## src/rtl/mram_access_sequencer.sv

```systemverilog
// ---------------------------------------------------------------------------
// mram_access_sequencer
//
// Purpose:
//   Timing front-end for the 2Kx16 MRAM part model. Turns a single-word
//   req/busy/done handshake into ordered E_n/G_n/W_n strobe sequences. Address
//   and data are held stable for SETUP_CYC cycles before a strobe and for
//   HOLD_CYC cycles after it. G_n and W_n are never low together, and the DQ
//   driver is never enabled while G_n is low.
//
// Optional feature (macro MRAM_WRITE_VERIFY_EN):
//   When defined, every write is followed by a read-back of the same address
//   before done. A mismatch sets the sticky verify_err flag. Verify reads never
//   update rdata. When undefined, verify_err is tied low.
//
// Ports:
//   SIM_CLK, SIM_RST        clock (rising edge) / asynchronous active-high reset
//   req, we, addr, wdata    request; sampled only while idle
//   busy, done              handshake status; done is a one-cycle pulse
//   rdata                   last read word, held until the next read completes
//   verify_err              sticky write-verify mismatch flag
//   mem_addr .. mem_dq_oe   registered MRAM pin drives
//   mem_dq_in               DQ value sensed from the MRAM
//
// Access length, counting the request cycle and the done cycle:
//   SETUP_CYC + ACCESS_CYC + HOLD_CYC + 2 cycles. A write with verify
//   enabled takes 2*(SETUP_CYC + ACCESS_CYC + HOLD_CYC) + 2 cycles.
// ---------------------------------------------------------------------------
module mram_access_sequencer #(
    parameter int SETUP_CYC  = 2,
    parameter int ACCESS_CYC = 3,
    parameter int HOLD_CYC   = 1,
    parameter int CNT_W      = 4
) (
    input  logic        SIM_CLK,
    input  logic        SIM_RST,
    input  logic        req,
    input  logic        we,
    input  logic [15:0] addr,
    input  logic [15:0] wdata,
    output logic        busy,
    output logic        done,
    output logic [15:0] rdata,
    output logic        verify_err,
    output logic [15:0] mem_addr,
    output logic        mem_e_n,
    output logic        mem_g_n,
    output logic        mem_w_n,
    output logic        mem_lb_n,
    output logic        mem_ub_n,
    output logic [15:0] mem_dq_out,
    output logic        mem_dq_oe,
    input  logic [15:0] mem_dq_in
);

`ifdef MRAM_WRITE_VERIFY_EN
    localparam bit VERIFY = 1'b1;
`else
    localparam bit VERIFY = 1'b0;
`endif

    // Each phase counts down from N-1 to 0, so a phase lasts exactly N cycles.
    localparam logic [CNT_W-1:0] SETUP_LD = CNT_W'(SETUP_CYC - 1);
    localparam logic [CNT_W-1:0] ACC_LD   = CNT_W'(ACCESS_CYC - 1);
    localparam logic [CNT_W-1:0] HOLD_LD  = CNT_W'(HOLD_CYC - 1);

    typedef enum logic [2:0] {
        S_IDLE,
        S_SETUP,
        S_RD_ACC,
        S_WR_PULSE,
        S_HOLD,
        S_DONE
    } state_t;

    state_t           state_q;
    logic [CNT_W-1:0] cnt_q;
    logic [CNT_W-1:0] cnt_d;
    logic             cnt_zero;
    logic             we_q;
    logic             vfy_q;      // current SETUP/RD_ACC/HOLD pass is a read-back
    logic             busy_q;
    logic             done_q;
    logic [15:0]      rdata_q;
    logic [15:0]      mem_addr_q;
    logic [15:0]      mem_dq_out_q;
    logic             mem_dq_oe_q;
    logic             mem_e_n_q;
    logic             mem_g_n_q;
    logic             mem_w_n_q;
    logic             mem_lb_n_q;
    logic             mem_ub_n_q;
`ifdef MRAM_WRITE_VERIFY_EN
    logic             verr_q;
`endif

    always_comb begin
        cnt_zero = (cnt_q == '0);
        cnt_d    = cnt_q - 1'b1;
    end

    always_ff @(posedge SIM_CLK or posedge SIM_RST) begin
        if (SIM_RST) begin
            state_q      <= S_IDLE;
            cnt_q        <= '0;
            we_q         <= 1'b0;
            vfy_q        <= 1'b0;
            busy_q       <= 1'b0;
            done_q       <= 1'b0;
            rdata_q      <= '0;
            mem_addr_q   <= '0;
            mem_dq_out_q <= '0;
            mem_dq_oe_q  <= 1'b0;
            mem_e_n_q    <= 1'b1;
            mem_g_n_q    <= 1'b1;
            mem_w_n_q    <= 1'b1;
            mem_lb_n_q   <= 1'b1;
            mem_ub_n_q   <= 1'b1;
`ifdef MRAM_WRITE_VERIFY_EN
            verr_q       <= 1'b0;
`endif
        end else begin
            done_q <= 1'b0;
            case (state_q)
                S_IDLE: begin
                    if (req) begin
                        // Address, data and DQ direction are set up with all
                        // strobes still high; strobes only move after SETUP.
                        state_q      <= S_SETUP;
                        cnt_q        <= SETUP_LD;
                        we_q         <= we;
                        vfy_q        <= 1'b0;
                        busy_q       <= 1'b1;
                        mem_addr_q   <= addr;
                        mem_dq_out_q <= wdata;
                        mem_dq_oe_q  <= we;
                        mem_lb_n_q   <= 1'b0;
                        mem_ub_n_q   <= 1'b0;
                    end
                end

                S_SETUP: begin
                    if (cnt_zero) begin
                        mem_e_n_q <= 1'b0;
                        cnt_q     <= ACC_LD;
                        if (we_q && !vfy_q) begin
                            mem_w_n_q <= 1'b0;
                            state_q   <= S_WR_PULSE;
                        end else begin
                            mem_g_n_q <= 1'b0;
                            state_q   <= S_RD_ACC;
                        end
                    end else begin
                        cnt_q <= cnt_d;
                    end
                end

                S_RD_ACC: begin
                    if (cnt_zero) begin
                        mem_e_n_q <= 1'b1;
                        mem_g_n_q <= 1'b1;
                        state_q   <= S_HOLD;
                        cnt_q     <= HOLD_LD;
                        if (vfy_q) begin
`ifdef MRAM_WRITE_VERIFY_EN
                            // mem_dq_out_q still holds the word just written.
                            if (mem_dq_in != mem_dq_out_q) begin
                                verr_q <= 1'b1;
                            end
`endif
                        end else begin
                            rdata_q <= mem_dq_in;
                        end
                    end else begin
                        cnt_q <= cnt_d;
                    end
                end

                S_WR_PULSE: begin
                    if (cnt_zero) begin
                        mem_e_n_q <= 1'b1;
                        mem_w_n_q <= 1'b1;
                        state_q   <= S_HOLD;
                        cnt_q     <= HOLD_LD;
                    end else begin
                        cnt_q <= cnt_d;
                    end
                end

                S_HOLD: begin
                    if (cnt_zero) begin
                        if (VERIFY && we_q && !vfy_q) begin
                            // Turn the DQ driver off at the start of the
                            // read-back SETUP, well before G_n drops.
                            vfy_q       <= 1'b1;
                            mem_dq_oe_q <= 1'b0;
                            state_q     <= S_SETUP;
                            cnt_q       <= SETUP_LD;
                        end else begin
                            state_q <= S_DONE;
                            done_q  <= 1'b1;
                        end
                    end else begin
                        cnt_q <= cnt_d;
                    end
                end

                S_DONE: begin
                    // req is ignored here, which forces one idle cycle
                    // between accesses.
                    state_q     <= S_IDLE;
                    busy_q      <= 1'b0;
                    vfy_q       <= 1'b0;
                    mem_dq_oe_q <= 1'b0;
                    mem_lb_n_q  <= 1'b1;
                    mem_ub_n_q  <= 1'b1;
                end

                default: begin
                    state_q <= S_IDLE;
                end
            endcase
        end
    end

    assign busy       = busy_q;
    assign done       = done_q;
    assign rdata      = rdata_q;
    assign mem_addr   = mem_addr_q;
    assign mem_e_n    = mem_e_n_q;
    assign mem_g_n    = mem_g_n_q;
    assign mem_w_n    = mem_w_n_q;
    assign mem_lb_n   = mem_lb_n_q;
    assign mem_ub_n   = mem_ub_n_q;
    assign mem_dq_out = mem_dq_out_q;
    assign mem_dq_oe  = mem_dq_oe_q;
`ifdef MRAM_WRITE_VERIFY_EN
    assign verify_err = verr_q;
`else
    assign verify_err = 1'b0;
`endif

endmodule

```

## config.mk

```make
export PLATFORM = ihp-sg13g2
export DESIGN_NAME = mram_access_sequencer
export DESIGN_NICKNAME = d
export VERILOG_FILES = /design/src/rtl/mram_access_sequencer.sv
export SDC_FILE = /design/constraint.sdc
export NUM_CORES = 1
export LEC_CHECK = 0
export CORE_ASPECT_RATIO = 1.1
export CORE_MARGIN = 25
export CORE_UTILIZATION = 60
export DETAILED_ROUTE_END_ITERATION = 8
export DONT_BUFFER_PORTS = 1
export GPL_ROUTABILITY_DRIVEN = 0
export PLACE_DENSITY_LB_ADDON = 0.1
export SETUP_SLACK_MARGIN = 0.5
export SYNTH_ARGS = -nofsm -noshare
export SYNTH_HDL_FRONTEND = slang
export SYNTH_SLANG_ARGS = --single-unit
```

## constraint.sdc

```tcl
create_clock -name SIM_CLK -period 1.7 [get_ports SIM_CLK]
set_input_delay 0.17 -clock SIM_CLK [delete_from_list [all_inputs] [get_ports SIM_CLK]]
set_output_delay 0.17 -clock SIM_CLK [all_outputs]
set_load 0.01 [all_outputs]
```

After elaboration in Yosys (flattened, before gate mapping). Index checks and enable logic that the tools add are counted. W data, S select, Z words.

Reduce and logical (&&, ||, !) cells: 18. $add $sub $neg: 1. Multiplexer cells: 29. Equal/unequal tests: 14. Bitwise gates (word level): 1.

Operators with widths (number): $mux W4 (4); $ne A2 B2 Y1 const B (8); $pmux W4 S4 (1); $pmux W1 S2 (7); $mux W1 (12); $mux W3 (4); $pmux W3 S4 (1); $reduce_and A4 Y1 (3); $reduce_and A3 Y1 (3); $reduce_bool A2 Y1 (4); $eq A3 B2 Y1 const B (2); $eq A3 B3 Y1 const B (2); $logic_not A4 Y1 (1); $reduce_and A2 Y1 (2); $reduce_bool A4 Y1 (1); $sub A4 B1 Y4 const B (1); $eq A3 B1 Y1 const B (1); $logic_not A3 Y1 (1); $ne A2 B1 Y1 const B (1); $reduce_or A2 Y1 (1); $logic_and A1 B1 Y1 (1); $logic_not A1 Y1 (1); $not A1 Y1 (1).

Word-level logic and storage cells: 77. Bits in registers: 64. Input bits: 52.

Logic depth before layout (Yosys ltp).
Depth after elaboration: 5. Gate-level depth with buffers: 5.

Least setup slack after synthesis. Ideal clock, no wire load.

Path type: register to register. Start: register cnt_q[0]. End: register rdata_q[0], in the netlist rdata[0]. Path slack: 611 ps. Stages on the path, launching flop included: 6. Clock period less this slack: 1089 ps. Library setup time: 122 ps. Arrival: 967 ps. Path through: dfrbpq_1 nor3_2 nand3_1 nor2_2 buf_8 mux2_1.

Word-level cells in the longest chain between the ends: 2.

Ends and longest elaborated chain: start, declared (line 77) `logic [CNT_W-1:0] cnt_q;`; start signal, assigned (line 154) `cnt_q <= cnt_d;`; start signal, assigned (line 175) `cnt_q <= cnt_d;`; start signal, assigned (line 186) `cnt_q <= cnt_d;`; $logic_not A4 Y1 (line 98) `cnt_zero = (cnt_q == '0);`; $reduce_and A3 Y1 (no source line); end signal, assigned (line 172) `rdata_q <= mem_dq_in;`; end, declared (line 84) `logic [15:0] rdata_q;`.

No other way between the ends. A chain may end at the register's enable or synchronous reset.

Worst setup path after layout.
Start: register state_q[1]. End: register mem_dq_out_q[4], in the netlist mem_dq_out[4].

Word-level cells in the longest chain between the ends: 2.

Ends and longest elaborated chain: start, declared (line 76) `state_t state_q;`; start signal, assigned (line 104) `state_q <= S_IDLE;`; start signal, assigned (line 129) `state_q <= S_SETUP;`; start signal, assigned (line 148) `state_q <= S_WR_PULSE;`; $logic_not A3 Y1 (line 124) `case (state_q)`; $reduce_and A2 Y1 (no source line); end signal, assigned (line 135) `mem_dq_out_q <= wdata;`; end, declared (line 86) `logic [15:0] mem_dq_out_q;`.

No other way between the ends.

==> results.yml <==
status:
  status: "finished, violations left"
  violations: "max-fanout violations"
final_layout:
  area_growth_pct: 28.8
  layout.nets: 337
  n_fill_cell: 231
  utilization_pct: 80.6
  num_antenna_cells: 0
  drive_above_1_share_pct: 13.0
  final_area_sq_um: 6180
routing:
  drtIter0Drc: 171
  antenna_left: 0
  num_vias: 1811
  drc: 0
  drt_first_pass_iters: 4
  vias_per_cell: 6.38
  routedWlPerCell_um: 38.6
  wl_um: 11000
sta:
  period_share_pct: 67.3
  hold_viol: 0
  slew_violations: 0
  max_freq_mhz: 874
  fin_skew_ns: 0.00491
  rsz0062_at_grt: "yes"
  fin_crit_ns: 1.14
  drv_fanout: 1
  hold_ws_ns: 0.0562
  setup_ws_ns: 0.556
  relSlewSlack_pct: 90.6
  setup_tns_ns: 0
  finalSetupViolations: 0
  worst_pin_slew_ns: 0.234
placement:
  pre_cts_slack_ns: 0.374
  place_hpwl_um: 8150
  placed_cell_area_sq_um: 4880
  io_buffers: 0
logic_synthesis:
  synth_compound_area_share_pct: 4.46
  synthXorXnorAreaFrac_pct: 0.605
  synth_seq_area_share_pct: 64.3
  synth_comb_area_leader: "multiplexers"
  synthTopCellsByArea: "dfrbpq_1 (64%), mux2_1 (17%), mux2_2 (2.9%), buf_8 (2.0%), o21ai_1 (1.9%)"
  ys_top_cells_by_count: "dfrbpq_1 (63), mux2_1 (44), o21ai_1 (10)"
  yosys_warnings: 1
  synthMuxAreaShare_pct: 19.6
  syn-num-nets: 246
  synth_top_area_share_pct: 64.3
  avgSynthCellArea_sq_um: 24.7
  yosysMostFrequentCell: "dfrbpq_1"
  ys_seq_elements: 63
  yosysUniqueCellTypes: 28
  synth-simple-area-share_pct: 7.11
  synth_area_sq_um: 4800
  syn_inst: 194
  synth_top_cell_by_area: "dfrbpq_1"
  synth_ff_type: "dfrbpq_1"
global_route:
  antenna_found_initial: 0
  grt_pass1_vias: 1899
  grt_max_degree: 17
  overflow: 0
  groute.usage.overall_pct: 7.72
  grt_pass1_wl_um: 15400
clocking:
  cts.path.max_buffers: 2
  numCtsBuffers: 17
  cts_num_sinks: 63
  cts-root-buf: "buf_4"
  path_clk_slew_ns: 0.03
  insertion_delay_ns: 0.33
  htreeDepth: 4
  cts_tree: "built"
worst_hold_path:
  hp-class: "primary input to flip-flop"
setup_path:
  endpoint_kind: "flip-flop"
  critPathKind: "flip-flop to flip-flop"
  cp_max_fo: 8
  arrival_ns: 1.35
  worstPathRequired_ns: 1.91
  cp-start-kind: "flip-flop"
power_and_ir_drop:
  ir_drop_mv: 7.68
  p_leak_nw: 160
  power-per-cell-area_nw_per_um2: 944
floorplanning:
  coreArea_sq_um: 7660
  nWellTaps: 0
  start_util_pct: 62.6
  dieArea_sq_um: 19400
  io_pins: 109
  die_h_um: 144
  chipWidth_um: 135
  rows: 24
run:
  cap_violations: 0
==> critical path, stage by stage, from the launching register on <==
cell and delay, ns:
dfrbpq_1 0.21, nand2b_1 0.13, nor3_2 0.13, buf_8 0.12, buf_1 0.14, buf_8 0.12
mux2_1 0.16
==> metrics by stage <==
stage / power [mW] / instances
after floorplan: 4.25 / 194
after global placement: 4.53 / 211
after detailed placement: 4.61 / 211
after CTS: 5.81 / 280
after global routing: 6.09 / 284
final: 5.83 / 284
==> cell type report <==
type	instances	area (sq um)	share of cell area [%]
clock inverter	1	5.44	0.0881
tie	1	7.26	0.117
clock buffer	17	392	6.34
inverter	8	45.4	0.734
timing repair buffer	82	1120	18.1
multi-input combinational	112	1520	24.6
sequential	63	3090	50.0
==> cells in the final DEF, fill, tap and decap left out, drive strengths merged <==
master / count
and2: 3
nor4: 1
inv: 9
nor2: 11
a21o: 1
nand2b: 3
nand2: 9
tielo: 1
a221oi: 1
a22oi: 3
o21ai: 10
xor2: 1
nand4: 1
xnor2: 1
nor2b: 1
a21oi: 7
or3: 1
nand3: 1
dfrbpq: 63
or2: 1
nor3: 3
mux2: 51
dlygate4sd3: 50
or4: 2
buf: 49
==> metal layers <==
layer | wire length [um] | global-route usage [%]
Metal3 | 4640 | 11.3
Metal2 | 6230 | 20.7
Metal4 | 102 | 0
Metal5 | 0 | 0
==> state kept, by name, indices dropped and copies added (netlist names), 3 cells and up <==
name / count
cnt_q: 4
rdata: 16
mem_dq_out: 16
state_q: 3
mem_addr: 16
==> power breakdown <==
part,switching (mW),internal [mW]
sequential,0.517,2.97
combinational,0.504,0.743
clock,0.394,0.709
total,1.41,4.42
==> cells by family (layout without fill, tap and decap cells) <==
family | Yosys count | count (layout)
compound gates | 22 | 22
xor+xnor | 2 | 2
buf+inv | 18 | 108
flops | 63 | 63
mux | 51 | 51
other cells | 1 | 1
simple gates | 37 | 37
==> what timing repair did <==
| item | 4_1_cts | 5_1_grt |
|---|---|---|
| cloned | 0 | 0 |
| pin swaps | 2 | 3 |
| endpoints found under the setup margin | 30 | 30 |
| setup buffers | 2 | 3 |
| resized for setup | 5 | 5 |
| hold buffers | 49 | 1 |
| hold endpoints to repair | 49 | 3 |
==> path summary, 6_finish.rpt <==
path | startpoint | to | slack, ns | cells past startpoint
min reg2reg | mem_ub_n | mem_ub_n | 0.31 | 2
max in group asynchronous | SIM_RST | rdata[15] | 0.75 | 4
min in group asynchronous | SIM_RST | mem_dq_out[8] | 0.42 | 2
max reg2reg | state_q[1] | mem_dq_out[4] | 0.56 | 6
max | state_q[1] | mem_dq_out[4] | 0.56 | 6
min | req | mem_dq_oe | 0.06 | 3
Power figures use the tool's default switching activity.
